[config.mk]
export PLATFORM = ihp-sg13g2
export DESIGN_NAME = mc_ctrl
export DESIGN_NICKNAME = d
export VERILOG_FILES = /design/src/rtl/mc_ctrl.sv
export SDC_FILE = /design/constraint.sdc
export NUM_CORES = 1
export LEC_CHECK = 0
export BUFFER_PORTS_ARGS = -buffer_cell sg13g2_buf_2
export CORE_MARGIN = 20
export CORE_UTILIZATION = 51
export DETAILED_ROUTE_END_ITERATION = 8
export PLACE_DENSITY = 0.87
export SLEW_MARGIN = 20
export SYNTH_ARGS = -nofsm -noshare
export SYNTH_HDL_FRONTEND = slang
export SYNTH_SLANG_ARGS = --single-unit
[constraint.sdc]
create_clock -name clk -period 1.2 [get_ports clk]
set_input_delay 0.06 -clock clk [delete_from_list [all_inputs] [get_ports clk]]
set_output_delay 0.06 -clock clk [all_outputs]
set_load 0.01 [all_outputs]
[src/rtl/mc_ctrl.sv]
// Multi-cycle control FSM for the RV32I core: fetch/decode/exec/mem/wb sequencing,
// memory timeouts and retire counting. Define MC_CTRL_ILLEGAL_TRAP_EN to trap on unknown opcodes.
module mc_ctrl #(
    parameter int MAX_WAIT = 16,
    parameter int WW       = 5,
    parameter int CW       = 32
) (
    input  logic          clk,
    input  logic          rst,
    input  logic [4:0]    opcode,
    input  logic          br_taken,
    input  logic          imem_ack,
    input  logic          dmem_ack,
    output logic          imem_req,
    output logic          dmem_req,
    output logic          dmem_we,
    output logic          ir_we,
    output logic          pc_we,
    output logic [1:0]    pc_sel,
    output logic          rf_we,
    output logic [1:0]    wb_sel,
    output logic          alu_a_sel,
    output logic          alu_b_sel,
    output logic          bus_err,
    output logic          trap,
    output logic [CW-1:0] instret
);

    localparam logic [4:0] OPC_LOAD   = 5'b00000;
    localparam logic [4:0] OPC_OP_IMM = 5'b00100;
    localparam logic [4:0] OPC_AUIPC  = 5'b00101;
    localparam logic [4:0] OPC_STORE  = 5'b01000;
    localparam logic [4:0] OPC_OP     = 5'b01100;
    localparam logic [4:0] OPC_LUI    = 5'b01101;
    localparam logic [4:0] OPC_BRANCH = 5'b11000;
    localparam logic [4:0] OPC_JALR   = 5'b11001;
    localparam logic [4:0] OPC_JAL    = 5'b11011;
    localparam logic [4:0] OPC_SYSTEM = 5'b11100;

    // Last count value before the timeout fires; an ack in that cycle still wins.
    localparam logic [WW-1:0] WAIT_LAST = WW'(MAX_WAIT - 1);

    typedef enum logic [2:0] {
        S_FETCH,
        S_DECODE,
        S_EXEC,
        S_MEM,
        S_WB,
        S_ERROR
    } state_t;

    state_t        state, state_nxt;
    logic [4:0]    op_q;
    logic [WW-1:0] wait_cnt, wait_nxt;
    logic [CW-1:0] instret_q;
    logic          bus_err_q;
    logic          retire, set_bus_err;

    logic          imem_req_raw, dmem_req_raw, dmem_we_raw, ir_we_raw, pc_we_raw, rf_we_raw;
    logic          alu_a_raw, alu_b_raw;
    logic [1:0]    pc_sel_raw, wb_sel_raw;

`ifdef MC_CTRL_ILLEGAL_TRAP_EN
    logic          trap_q;
    logic          set_trap;
`endif

    function automatic logic uses_imm(input logic [4:0] op);
        case (op)
            OPC_OP_IMM, OPC_LOAD, OPC_STORE, OPC_JALR, OPC_AUIPC: uses_imm = 1'b1;
            default:                                              uses_imm = 1'b0;
        endcase
    endfunction

    always_ff @(posedge clk) begin
        if (rst) begin
            state     <= S_FETCH;
            op_q      <= '0;
            wait_cnt  <= '0;
            instret_q <= '0;
            bus_err_q <= 1'b0;
        end else begin
            state    <= state_nxt;
            wait_cnt <= wait_nxt;
            if (state == S_DECODE)
                op_q <= opcode;
            if (retire)
                instret_q <= instret_q + CW'(1);
            if (set_bus_err)
                bus_err_q <= 1'b1;
        end
    end

`ifdef MC_CTRL_ILLEGAL_TRAP_EN
    always_ff @(posedge clk) begin
        if (rst)
            trap_q <= 1'b0;
        else if (set_trap)
            trap_q <= 1'b1;
    end
`endif

    always_comb begin
        state_nxt    = state;
        wait_nxt     = '0;
        retire       = 1'b0;
        set_bus_err  = 1'b0;
`ifdef MC_CTRL_ILLEGAL_TRAP_EN
        set_trap     = 1'b0;
`endif
        imem_req_raw = 1'b0;
        dmem_req_raw = 1'b0;
        dmem_we_raw  = 1'b0;
        ir_we_raw    = 1'b0;
        pc_we_raw    = 1'b0;
        rf_we_raw    = 1'b0;
        pc_sel_raw   = 2'd0;
        wb_sel_raw   = 2'd0;
        alu_a_raw    = 1'b0;
        alu_b_raw    = 1'b0;

        // ALU operand selects stay stable from EXEC until the result is consumed.
        if (state == S_EXEC || state == S_MEM || state == S_WB) begin
            alu_a_raw = (op_q == OPC_AUIPC);
            alu_b_raw = uses_imm(op_q);
        end

        case (state)
            S_FETCH: begin
                imem_req_raw = 1'b1;
                if (imem_ack) begin
                    ir_we_raw = 1'b1;
                    state_nxt = S_DECODE;
                end else if (wait_cnt == WAIT_LAST) begin
                    set_bus_err = 1'b1;
                    state_nxt   = S_ERROR;
                end else begin
                    wait_nxt = wait_cnt + WW'(1);
                end
            end
            S_DECODE: state_nxt = S_EXEC;
            S_EXEC: begin
                case (op_q)
                    OPC_LOAD, OPC_STORE: state_nxt = S_MEM;
                    OPC_BRANCH: begin
                        pc_we_raw  = 1'b1;
                        pc_sel_raw = br_taken ? 2'd1 : 2'd0;
                        retire     = 1'b1;
                        state_nxt  = S_FETCH;
                    end
                    OPC_OP, OPC_OP_IMM, OPC_LUI, OPC_AUIPC, OPC_JAL, OPC_JALR: state_nxt = S_WB;
                    OPC_SYSTEM: begin
                        pc_we_raw = 1'b1;
                        retire    = 1'b1;
                        state_nxt = S_FETCH;
                    end
                    default: begin
`ifdef MC_CTRL_ILLEGAL_TRAP_EN
                        set_trap  = 1'b1;
                        state_nxt = S_ERROR;
`else
                        pc_we_raw = 1'b1;
                        retire    = 1'b1;
                        state_nxt = S_FETCH;
`endif
                    end
                endcase
            end
            S_MEM: begin
                dmem_req_raw = 1'b1;
                dmem_we_raw  = (op_q == OPC_STORE);
                if (dmem_ack) begin
                    if (op_q == OPC_STORE) begin
                        pc_we_raw = 1'b1;
                        retire    = 1'b1;
                        state_nxt = S_FETCH;
                    end else begin
                        state_nxt = S_WB;
                    end
                end else if (wait_cnt == WAIT_LAST) begin
                    set_bus_err = 1'b1;
                    state_nxt   = S_ERROR;
                end else begin
                    wait_nxt = wait_cnt + WW'(1);
                end
            end
            S_WB: begin
                rf_we_raw = 1'b1;
                pc_we_raw = 1'b1;
                retire    = 1'b1;
                state_nxt = S_FETCH;
                case (op_q)
                    OPC_LOAD:          wb_sel_raw = 2'd1;
                    OPC_JAL, OPC_JALR: wb_sel_raw = 2'd2;
                    OPC_LUI:           wb_sel_raw = 2'd3;
                    default:           wb_sel_raw = 2'd0;
                endcase
                case (op_q)
                    OPC_JAL:  pc_sel_raw = 2'd1;
                    OPC_JALR: pc_sel_raw = 2'd2;
                    default:  pc_sel_raw = 2'd0;
                endcase
            end
            default: state_nxt = S_ERROR;
        endcase
    end

    // Reset masks every output so no write escapes during the aborting cycle.
    assign imem_req  = imem_req_raw & ~rst;
    assign dmem_req  = dmem_req_raw & ~rst;
    assign dmem_we   = dmem_we_raw & ~rst;
    assign ir_we     = ir_we_raw & ~rst;
    assign pc_we     = pc_we_raw & ~rst;
    assign rf_we     = rf_we_raw & ~rst;
    assign pc_sel    = rst ? 2'd0 : pc_sel_raw;
    assign wb_sel    = rst ? 2'd0 : wb_sel_raw;
    assign alu_a_sel = alu_a_raw & ~rst;
    assign alu_b_sel = alu_b_raw & ~rst;
    assign bus_err   = bus_err_q & ~rst;
    assign instret   = rst ? '0 : instret_q;
`ifdef MC_CTRL_ILLEGAL_TRAP_EN
    assign trap      = trap_q & ~rst;
`else
    assign trap      = 1'b0;
`endif

endmodule

* After elaboration in Yosys (flattened, before gate mapping)
Cells that the tools add are included.
** Word-level totals
- Output and inout bits :: 46
- Word-level logic and storage cells :: 75
- Flip-flop bits (word level) :: 46
- Input bits :: 10
** Operators by class
- Reduce and logical (&&, ||, !) cells :: 9
- Mux-type cells :: 36
- Bitwise operators :: 10
- Eq/ne operators :: 13
- $add $sub $neg :: 2
** Operators by type and width (number)
- adder 32 x 1 -> 32 bit, second input constant :: 1
- 2-to-1 mux 32 bit :: 1
- equality test 5 x 4 -> 1 bit, second input constant :: 4
- 2-to-1 mux 1 bit :: 17
- equality test 5 bit, second input constant :: 3
- 2-to-1 mux 5 bit :: 3
- case mux 3 bit (5 select lines) :: 1
- 2-to-1 mux 3 bit :: 4
- equality test 5 x 3 -> 1 bit, second input constant :: 2
- case mux 5 bit (2 select lines) :: 1
- AND 1 bit :: 9
- case mux 2 bit (2 select lines) :: 2
- OR reduction 8 bit :: 1
- equality test 3 x 2 -> 1 bit, second input constant :: 2
- 2-to-1 mux 2 bit :: 3
- case mux 2 bit (3 select lines) :: 1
- case mux 3 bit (2 select lines) :: 1
- OR reduction 6 bit :: 1
- adder 5 x 1 -> 5 bit, second input constant :: 1
- logical NOT 5 bit :: 1
- OR reduction 5 bit :: 1
- OR reduction 2 bit :: 2
- equality test 3 x 1 -> 1 bit, second input constant :: 1
- equality test 3 bit, second input constant :: 1
- other kinds (5) :: 6

* Depth between registers and ports, before layout
Gate-level depths: netlist of the first run.
- Depth in word-level cells :: 5
- Mapped depth :: 8
- Depth with buffers taken out :: 5

* Worst setup path after synthesis of the first run
Ideal clock, no wire load.
- Path type :: reg-to-reg
- Start point :: reg instret_q[2]
- End point :: reg instret_q[28]
- Period minus slack after synthesis :: 1.301 ns
- Cell stages (with the launch flop) :: 7
- Required time :: 1.078 ns
- Path buffers :: 1
- Slack :: -0.101 ns
- Data arrival time :: 1.179 ns
- Setup time :: 0.122 ns
- Cells stage by stage :: dfrbpq_1 nand4_1 or4_1 or4_1 buf_4 nor4_2 mux2_1
** Between the ends
- Word-level cells in the longest chain between the ends :: 1
** RTL lines
- from (decl) :: line 55 : logic [CW-1:0] instret_q;
- from (signal assigned) :: line 88 : instret_q <= instret_q + CW'(1);
- adder 32 x 1 -> 32 bit :: line 88
No other way between the ends.
A chain may end at the register's enable or synchronous reset.

* Final worst setup path of the first run
- Start point :: reg op_q[2]
- End point :: reg instret_q[29]
** Between the ends
- Word-level cells in the longest chain between the ends :: 4
- Elaborated cells on any way between the ends :: 13
- Classes of those cells :: eq/ne: 7; mux: 4; reduce/logical: 2
** RTL lines
- from (decl) :: line 53 : logic [4:0] op_q;
- from (signal assigned) :: line 86 : op_q <= opcode;
- equality test 5 x 3 -> 1 bit (tied with other cells) :: line 143 : case (op_q)
- OR reduction 8 bit (no source line) or 2-to-1 mux 1 bit (tied branches)
- 2-to-1 mux 1 bit, on equally long branches :: line 143, 172
- case mux 1 bit (3 select lines) * :: line 128 : case (state)
Every way passes the cells marked *; elsewhere a longest branch is shown, timed or not.

==> results by group, run 1 <==
Critical path
  • CP startpoint kind: flip-flop
  • CP max FO: 6
  • Max stage delay on crit path: roughly 0.21 ns
  • Bufs and invs on worst path: 4
  • Register-to-Register Path Depth: 9
  • Cells along the critical path: buf_1 > nor2b_2 > a221oi_1 > a221oi_1 > buf_8 > buf_16 > buf_16 > nor4_2 > mux2_1
  • Setup CP Type: flip-flop to flip-flop
  • R2r endpoint: instret_q[29]
  • Slowest CP cell: dfrbpq_2
  • R2R Path Start: op_q[2]
  • CP arrival: between 1.5 and 2 ns
  • Worst Path Required: between 1 and 1.5 ns
  • Delay-heaviest family, CP: buffers and inverters
  • R2r setup slk: -0.24 ns
  • Critical Path End Type: flip-flop

Timing
  • Setup WS post-layout: -0.238 ns
  • Final period util: 120%
  • Worst Tran Pin Value: around 0.23 ns
  • Minimum clock period: roughly 1.4 ns
  • Endpoints failing setup: 35
  • Achievable Freq: just under 700 MHz
  • Clock skew: between 0.006 and 0.007 ns
  • Slew margin rel.: roughly nine tenths
  • Final Max Tran Viols: 0
  • Max-fanout violation count: 0
  • Hold Vio Cnt, Final: 0
  • RSZ-0062 raised after global routing: yes
  • Setup TNS: -6.17 ns

Floorplanning
  • Starting density of the core: a little over half
  • Ports: 56
  • Die X-Extent: ~140 um
  • Die area: 0.0199 sq mm
  • Rows: 26
  • Tapcells: 0
  • Core box area: between 0.009 and 0.01 sq mm
  • Die Ht: around 140 um

Power
  • Psw: 0.819 mW
  • Max rail drop VDD: between 0.004 and 0.005 V
  • Comb pwr share: 21.2%
  • Switch share: 22.3%
  • Pint: ~2.8 mW
  • PwrDens: approximately 500 mW/mm^2
  • Leakage power: around 210 nW
  • Sequential Power Share: about three fifths
  • Clock power frac: 18.5%

Placed design
  • Dpl cells: slightly below 500
  • Setup slack at placement: -0.309 ns
  • Dpl cell area: ~0.0065 sq mm
  • Routability congestion estimate: 0.535
  • Post-DP HPWL: 8640 um
  • IO Port Bufs: 54

Global route
  • Vias in the first global route: approximately 3000
  • Antenna violations before repair: 0
  • All-Layer GR Usage: around 8%
  • Grt total ovfl: 0
  • Pin count of the biggest net entering global routing: 9
  • First-pass GRT wire length: around 18000 um

Clock network
  • CTS tree: done
  • CTS Root Cell: buf_4
  • Worst-skew pair later-pin latency: about 0.23 ns
  • Clock sink count: 46
  • CTS H-Tree Depth: 3
  • CTS max path bufs: 2
  • CTS clk-pin slew, worst paths: roughly 0.05 ns
  • Total CTS buffers: 9

Finish
  • Non-Filler Instances: about 540
  • Fin area: roughly 0.0075 sq mm
  • Ant. Diodes: 0
  • Commonest non-fill, non-tap cells in the layout: buf_1, buf_2, nor2_1, tiehi, dfrbpq_1
  • Filler cells: ~420
  • Layout Area Growth over Synthesis: 42.8%
  • Area of the multi-input gates: 0.00278 sq mm
  • Register Area: 0.00226 sq mm
  • Share of layout cells above drive strength 1: 26.0%
  • Layout Nets: 544
  • Most common cell after layout, fill and taps aside: buf_1

Drt
  • Avg Vias per Cell: roughly 5.6
  • Drt first pass iters: 4
  • Metal3 wire length: 4610 um
  • DRC: 0
  • Final ANT Viol Nets: 0
  • Wl on Metal2: roughly 6900 um
  • Via count: around 3000
  • DR WL Metal4: roughly 700 um
  • Post-DR wirelength/cell: 22.7 um
  • Iteration-0 DRC Markers: about 200
  • Detailed Route WL: ~12000 um

Min path
  • Hold/Removal Path Class: primary input to flip-flop
  • Hold depth: 3
  • Hold EP: op_q[4]
  • Min-delay src: opcode[4]

Logic synthesis
  • Sequential area share after synthesis: approximately 43%
  • Synth Instances: approximately 340
  • Synthesis warning total: 1
  • Mapped cell area: between 0.005 and 0.006 sq mm
  • Mean Syn Cell Area: between 15 and 20 sq um
  • Synth Register Bits: between 40 and 50
  • Distinct cell type count after synthesis: 32

Run status
  • Status: finished, violations left
  • Failing checks: setup timing

Flow run
  • Max cap viols: 0
==> kinds of logic (layout without fill, tap and decap cells) <==
kind of cell | after synthesis | count (layout) | synth area share [%]
compound gates | 40 | 40 | 7.44
other cells | 2 | 47 | 0.278
mux | 24 | 24 | 8.35
simple gates | 179 | 179 | 32.9
xor+xnor | 4 | 4 | 1.11
flops | 46 | 46 | 43.2
buf+inv | 42 | 199 | 6.71
==> worst register-to-register path, stage by stage, from the launching register on <==
cell and delay [ns]:
dfrbpq_2 0.21, buf_1 0.08, nor2b_2 0.04, a221oi_1 0.20, a221oi_1 0.17, buf_8 0.13
buf_16 0.08, buf_16 0.08, nor4_2 0.15, mux2_1 0.18
==> flip-flops by register name (all words and copies together), names as in the netlist <==
signal     cells
instret_q     32
op_q           5
wait_cnt       5
state          3
bus_err_q      1
==> power by group through the flow <==
stage                     logic (mW)  registers (mW)  clock network [mW]
after floorplan                0.398            2.23                   0
after global placement         0.562            2.23                   0
after detailed placement       0.581            2.24                   0
after CTS                      0.686            2.21               0.700
after global routing           0.840            2.21               0.748
final                          0.778            2.21               0.679
==> synthesized netlist by cell type (all sizes together) <==
library cell,number,area (sq um)
xor2,3,43.5
tiehi,1,7.26
nor4,13,207
inv,19,103
nand3,5,45.4
and3,2,25.4
nand2b,4,36.3
nor3,26,301
buf,23,247
o21ai,17,154
nor2b,28,261
nand4,8,87.1
a22oi,2,21.7
or2,3,27.2
tielo,1,7.26
mux2,24,435
dfrbpq,46,2250
and2,4,36.3
nand2,21,152
xnor2,1,14.5
nand3b,1,12.7
nor2,54,392
a21oi,17,154
a221oi,4,58.1
or3,6,76.2
or4,4,58.1
==> stage by stage <==
step	util (%)	hold WS (ns)	power, mW
after floorplan	-	0.166	2.62
after detailed placement	65.3	0.248	2.82
after CTS	72.0	0.00855	3.59
final	75.2	0.0177	3.67
after global placement	65.2	0.246	2.79
after global routing	75.2	0.0104	3.80
==> layout make-up <==
class,count,share of cell area (%)
repair buffers,164,24.0
flip-flops and latches,46,30.4
clock buffers,14,2.24
multi-input cells,247,37.3
tie cells,47,4.58
clock inverters,2,0.146
inverters,19,1.39
==> repair_timing <==
action                                  in CTS  in global routing
hold buffers                                 3                  0
setup buffers                               29                 11
endpoints found under the setup margin      42                 49
hold endpoints to repair                     3                  0
resized for setup                           33                 32
pin swaps                                   17                 28
==> worst max-delay path by stage <==
stage / slack (ns) / startpoint / endpoint / cells after the start
after global placement: -0.14 / instret_q[9] / instret_q[28] / 6
final: -0.24 / op_q[2] / instret_q[29] / 9
after floorplan: -0.07 / op_q[2] / instret_q[10] / 8
after global routing: -0.29 / op_q[2] / instret_q[26] / 9
after CTS: -0.16 / op_q[2] / instret_q[26] / 8
after detailed placement: -0.31 / op_q[4] / instret_q[9] / 8
==> routing by layer <==
metal   vias up  track usage [%]  part of all wire, %
Metal1     1545                -                    -
Metal2     1359             22.0                   56
Metal3      125             11.3                   38
Metal4        3                0                  5.9
Metal5        -                0                 0.24
Note: power is estimated with default switching activity, not from simulation.
==> run 2: changes to the inputs <==
--- a/config.mk
+++ b/config.mk
@@ -6,10 +6,12 @@
 export NUM_CORES = 1
 export LEC_CHECK = 0
 export BUFFER_PORTS_ARGS = -buffer_cell sg13g2_buf_2
+export CELL_PAD_IN_SITES_DETAIL_PLACEMENT = 1
+export CELL_PAD_IN_SITES_GLOBAL_PLACEMENT = 1
 export CORE_MARGIN = 20
-export CORE_UTILIZATION = 51
+export CORE_UTILIZATION = 40
 export DETAILED_ROUTE_END_ITERATION = 8
-export PLACE_DENSITY = 0.87
+export PLACE_DENSITY = 0.86
 export SLEW_MARGIN = 20
 export SYNTH_ARGS = -nofsm -noshare
 export SYNTH_HDL_FRONTEND = slang
==> results by group, run 2 (synthesis gave the netlist of run 1 again) <==
Run status
  • Status: finished, violations left
  • Failing checks: setup timing

Clock network
  • Worst-skew pair later-pin latency: 0.23 ns (about the same)
  • CTS tree: done
  • Total CTS buffers: 9 (unchanged)
  • CTS Root Cell: buf_4
  • Clock sink count: 46 (unchanged)
  • CTS H-Tree Depth: 3 (unchanged)
  • CTS clk-pin slew, worst paths: 0.05 ns (about the same)
  • CTS max path bufs: 2 (unchanged)

Drt
  • Iteration-0 DRC Markers: 132 (-35%)
  • Post-DR wirelength/cell: 26.6 um (+17%)
  • Avg Vias per Cell: 5.78 (+2.8%)
  • DRC: 0 (unchanged)
  • Drt first pass iters: 4 (unchanged)
  • Final ANT Viol Nets: 0 (unchanged)
  • Via count: 3105 (+2.4%)
  • Detailed Route WL: 14300 um (+16%)

Flow run
  • Max cap viols: 0 (unchanged)

Floorplanning
  • Die X-Extent: 154 um (+9.3%)
  • Core box area: 0.0125 sq mm (+26%)
  • Ports: 56 (unchanged)
  • Die Ht: 154 um (+9.3%)
  • Rows: 29 (+12%)
  • Die area: 0.0238 sq mm (+19%)
  • Starting density of the core: 41.8% (-11 points)
  • Tapcells: 0 (unchanged)

Global route
  • All-Layer GR Usage: 7.53% (-0.43 points)
  • First-pass GRT wire length: 20300 um (+12%)
  • Pin count of the biggest net entering global routing: 9 (unchanged)
  • Grt total ovfl: 0 (unchanged)
  • Vias in the first global route: 3079 (+2.9%)
  • Antenna violations before repair: 0 (unchanged)

Critical path
  • CP max FO: 4 (-2)
  • Worst Path Required: 1.32 ns (about the same)
  • Setup CP Type: flip-flop to flip-flop
  • CP arrival: 1.53 ns (-0.03 ns)
  • CP startpoint kind: flip-flop
  • Critical Path End Type: flip-flop

Timing
  • Endpoints failing setup: 38 (+8.6%)
  • Achievable Freq: 711 MHz (+2.2%)
  • Clock skew: 0.00724 ns (+0.00104 ns)
  • Final Max Tran Viols: 0 (unchanged)
  • Hold Slack: 0.0181 ns (+0.000402 ns)
  • Setup WS post-layout: -0.207 ns (+0.0305 ns)
  • Final period util: 117% (-2.5 points)
  • Hold Vio Cnt, Final: 0 (unchanged)
  • Minimum clock period: 1.41 ns (-0.0305 ns)
  • Max-fanout violation count: 0 (unchanged)
  • RSZ-0062 raised after global routing: yes
  • Slew margin rel.: 91.4% (+0.49 points)
  • Setup TNS: -5.01 ns (+1.16 ns)
  • Worst Tran Pin Value: 0.216 ns (-0.0123 ns)

Power
  • Leakage power: 292 nW (+40%)
  • Max rail drop VDD: 0.00900 V (+97%)
  • PwrDens: 518 mW/mm^2 (+5.2%)

Finish
  • Fin area: 0.00741 sq mm (-0.58%)
  • Most common cell after layout, fill and taps aside: buf_1
  • Register Area: 0.00227 sq mm (+0.40%)
  • Biggest regs: instret_q (32), op_q (5), wait_cnt (5)
  • Ant. Diodes: 0 (unchanged)
  • Layout Area Growth over Synthesis: 42.0%
  • Layout Nets: 542 (-0.37%)
  • Non-Filler Instances: 537 (-0.37%)
  • Area of the multi-input gates: 0.00285 sq mm (+2.5%)
  • Commonest non-fill, non-tap cells in the layout: buf_1, buf_2, nor2_1, tiehi, dfrbpq_1
  • Max reg flops: 32 (unchanged)
  • Filler cells: 893 (+110%)
  • Share of layout cells above drive strength 1: 30.5% (+4.6 points)
  • Post-Route Utilization: 59.4% (-16 points)
  • Largest Register: instret_q

Placed design
  • Dpl cells: 493 (+0.82%)
  • IO Port Bufs: 54 (unchanged)
  • Dpl cell area: 0.00646 sq mm (about the same)
  • Post-DP HPWL: 9720 um (+12%)
  • Routability congestion estimate: 0.507 (-5.3%)

Min path
  • Hold/Removal Path Class: primary input to flip-flop
==> run 2: changes by cell type in the layout (fill, tap and decap cells not counted), sizes merged <==
cell	change
dlygate4sd3	-2
==> run 2: critical path, stage by stage (launching register included) <==
cell      delay, ns
dfrbpq_1       0.20
nand4_1        0.19
or4_1          0.28
or4_1          0.22
buf_4          0.11
nor4_2         0.12
mux2_1         0.19
==> run 2: layer usage <==
| metal | vias up | GRT usage [%] | wire [um] |
|---|---|---|---|
| Metal1 | 1532 | - | - |
| Metal5 | - | 0 | 11 |
| Metal4 | 5 | 0 | 617 |
| Metal3 | 102 | 10.3 | 5390 |
| Metal2 | 1466 | 21.1 | 8260 |
==> run 2: layout make-up <==
cell class                      instances  area share, %
Multi-Input combinational cell        247           38.4
Sequential cell                        46           30.7
Timing Repair Buffer                  162           22.5
Tie cell                               47           4.60
Clock buffer                           14           2.25
Inverter                               19           1.40
Clock inverter                          2          0.147
==> run 2: where the power goes <==
part	switching (mW)	internal, mW
clock network	0.367	0.328
registers	0.0424	2.17
logic	0.478	0.446
total	0.887	2.95
==> run 2: metrics by stage <==
stage	power [mW]	setup WS, ns
3_5_place_dp	2.83	-0.229
4_1_cts	3.63	-0.166
5_1_grt	3.99	-0.289
3_3_place_gp	2.81	-0.150
6_report	3.83	-0.207
2_1_floorplan	2.62	-0.0682
==> run 2: path summary, 6_finish.rpt <==
check	startpoint	endpoint	slack (ns)	cells past startpoint
min	opcode[0]	op_q[0]	0.02	3
min reg2reg	bus_err_q	bus_err_q	0.30	2
max reg2reg	instret_q[8]	instret_q[28]	-0.21	6
max	instret_q[8]	instret_q[28]	-0.21	6
==> run 2: repair_timing <==
item | in CTS | in global routing
hold endpoints to repair | 1 | 0
gates resized for setup | 41 | 47
setup endpoints to repair | 41 | 46
hold buffers | 1 | 0
pin swaps | 29 | 23
setup buffers | 21 | 13
==> run 3: changes to the inputs <==
==> config.mk (replaced) <==
export PLATFORM = ihp-sg13g2
export DESIGN_NAME = mc_ctrl
export DESIGN_NICKNAME = d
export VERILOG_FILES = /design/src/rtl/mc_ctrl.sv
export SDC_FILE = /design/constraint.sdc
export NUM_CORES = 1
export LEC_CHECK = 0
export BUFFER_PORTS_ARGS = -buffer_cell sg13g2_buf_4
export CORE_MARGIN = 20
export CORE_UTILIZATION = 51
export CTS_BUF_LIST = sg13g2_buf_16
export DETAILED_ROUTE_END_ITERATION = 8
export PLACE_DENSITY = 0.87
export SLEW_MARGIN = 20
export SYNTH_ARGS = -nofsm -noshare
export SYNTH_HDL_FRONTEND = slang
export SYNTH_SLANG_ARGS = --single-unit
==> results by group, run 3 (synthesis gave the netlist of run 1 again) <==
Run status
  • Status: finished, violations left
  • Failing checks: setup timing

Finish
  • Max reg flops: 32 (unchanged)
  • Filler cells: 358 (-60%)
  • Fin area: 0.00793 sq mm (+7.1%)
  • Layout Area Growth over Synthesis: 52.0%
  • Commonest non-fill, non-tap cells in the layout: buf_1, buf_4, nor2_1, tiehi, dfrbpq_1
  • Biggest regs: instret_q (32), op_q (5), wait_cnt (5)
  • Largest Register: instret_q
  • Most common cell after layout, fill and taps aside: buf_1
  • Ant. Diodes: 0 (unchanged)
  • Layout Nets: 547 (+0.92%)
  • Share of layout cells above drive strength 1: 25.7% (-4.8 points)

Timing
  • Endpoints failing setup: 34 (-11%)
  • Minimum clock period: 1.39 ns (-0.0166 ns)
  • Final period util: 116% (-1.4 points)
  • RSZ-0062 raised after global routing: yes
  • Achievable Freq: 719 MHz (+1.2%)
  • Clock skew: 0.00442 ns (-0.00282 ns)
  • Hold Vio Cnt, Final: 0 (unchanged)
  • Max-fanout violation count: 0 (unchanged)
  • Slew margin rel.: 91.7% (+0.34 points)
  • Final Max Tran Viols: 0 (unchanged)
  • Setup WS post-layout: -0.191 ns (+0.0166 ns)
  • Worst Tran Pin Value: 0.208 ns (-0.00857 ns)
  • Hold Slack: 0.0722 ns (+0.0541 ns)

Critical path
  • Max stage delay on crit path: 0.19 ns (-0.09 ns)
  • CP arrival: 1.43 ns (-0.10 ns)
  • CP max FO: 8 (+4)
  • Critical Path End Type: flip-flop
  • Slowest CP cell: dfrbpq_2
  • Cells along the critical path: nor4_2 > and3_1 > a221oi_1 > buf_8 > buf_1 > buf_8 > nor4_2 > mux2_1
  • Worst Path Required: 1.24 ns (-0.08 ns)
  • CP startpoint kind: flip-flop
  • Setup CP Type: flip-flop to flip-flop

Global route
  • Antenna violations before repair: 0 (unchanged)
  • Pin count of the biggest net entering global routing: 9 (unchanged)
  • Grt total ovfl: 0 (unchanged)
  • Vias in the first global route: 3037 (-1.4%)
  • First-pass GRT wire length: 20200 um (-0.53%)
  • All-Layer GR Usage: 9.11% (+1.6 points)

Placed design
  • Post-DP HPWL: 8870 um (-8.7%)
  • Dpl cell area: 0.00681 sq mm (+5.4%)
  • IO Port Bufs: 54 (unchanged)
  • Routability congestion estimate: 0.534 (+5.4%)

Clock network
  • CTS max path bufs: 2 (unchanged)
  • Total CTS buffers: 9 (unchanged)
  • Worst-skew pair later-pin latency: 0.16 ns (-0.07 ns)
  • CTS clk-pin slew, worst paths: 0.02 ns (-0.03 ns)
  • CTS tree: done
  • Clock sink count: 46 (unchanged)
  • CTS Root Cell: buf_16
  • CTS H-Tree Depth: 3 (unchanged)
  • Cts hold-fix bufs: 0 (-1)

Drt
  • Detailed Route WL: 14800 um (+3.7%)
  • Drt first pass iters: 4 (unchanged)
  • Final ANT Viol Nets: 0 (unchanged)
  • Via count: 3384 (+9.0%)
  • Post-DR wirelength/cell: 27.4 um (+2.9%)
  • DRC: 0 (unchanged)
  • Iteration-0 DRC Markers: 285 (+120%)
  • Avg Vias per Cell: 6.26 (+8.2%)

Floorplanning
  • Ports: 56 (unchanged)
  • Die X-Extent: 141 um (-8.5%)
  • Core box area: 0.00991 sq mm (-21%)
  • Die Ht: 141 um (-8.5%)
  • Tapcells: 0 (unchanged)
  • Rows: 26 (-10%)
  • Starting density of the core: 52.7% (+11 points)
  • Die area: 0.0199 sq mm (-16%)

Power
  • Max rail drop VDD: 0.0135 V (+50%)
  • PwrDens: 589 mW/mm^2 (+14%)
  • Tot Pwr: 4.67 mW (+22%)
  • Leakage power: 197 nW (-32%)

Flow run
  • Max cap viols: 0 (unchanged)

Min path
  • Hold/Removal Path Class: primary input to flip-flop
run 3: cell types whose count changed in the layout (fill, tap and decap cells not counted), moves of 2 or more:
cell,before,now
buf_2,70,8
buf_16,3,14
buf_8,13,11
a21oi_2,7,3
a21oi_1,10,14
inv_1,21,25
nor2_2,6,3
nor3_1,3,8
nor3_2,23,18
nor2_1,48,51
buf_4,13,57
buf_1,76,86
run 3: worst max-delay path: cells and delay by family, from the launching register on:
| family | cells | cell delay [ns] |
|---|---|---|
| and+or+nand+nor | 3 | 0.46 |
| buffers and inverters | 3 | 0.32 |
| DFF | 1 | 0.19 |
| muxes | 1 | 0.19 |
| AOI/OAI and AO/OA | 1 | 0.11 |
run 3: layout make-up:
cell class | instances | area, sq um | area share [%]
multi-input cells | 247 | 2770 | 34.9
repair buffers | 167 | 2010 | 25.3
inverters | 19 | 103 | 1.30
clock buffers | 9 | 408 | 5.15
flip-flops and latches | 46 | 2270 | 28.6
clock inverters | 6 | 32.7 | 0.412
tie cells | 47 | 341 | 4.30
run 3: stage by stage:
step                      std cells  utilization, %  setup WS, ns  setup TNS (ns)
after global routing            541            80.1        -0.287           -7.64
after global placement          494            68.7        -0.127           -2.07
final                           541            80.1        -0.191           -4.49
after floorplan                 382               -       -0.0682           -1.23
after CTS                       525            76.6       -0.0949           -1.15
after detailed placement        495            68.8        -0.176           -2.85
run 3: worst paths after layout:
path / endpoint / startpoint / slack [ns] / depth (start not counted)
min reg2reg: bus_err_q / bus_err_q / 0.29 / 2
max: instret_q[21] / op_q[0] / -0.19 / 8
max reg2reg: instret_q[21] / op_q[0] / -0.19 / 8
min: op_q[1] / opcode[1] / 0.07 / 3
run 3: routing by layer:
layer | wire [um] | vias to the layer above | global-route usage, % | share of wire (%)
Metal1 | - | 1554 | - | -
Metal2 | 7600 | 1576 | 25.6 | 51
Metal3 | 5480 | 251 | 12.0 | 37
Metal4 | 1720 | 3 | 0.644 | 12
Metal5 | 5 | - | 0 | 0.034
run 3: what timing repair did:
| item | in CTS | in global routing |
|---|---|---|
| resized for setup | 30 | 37 |
| setup endpoints to repair | 38 | 45 |
| pin swaps | 21 | 21 |
| cloned | 0 | 0 |
| setup buffers | 17 | 23 |
run 3: report_power, final:
group	switching [mW]	total [mW]	internal, mW
Sequential	0.0382	2.22	2.18
Clock	0.511	1.62	1.10
Combinational	0.452	0.829	0.377
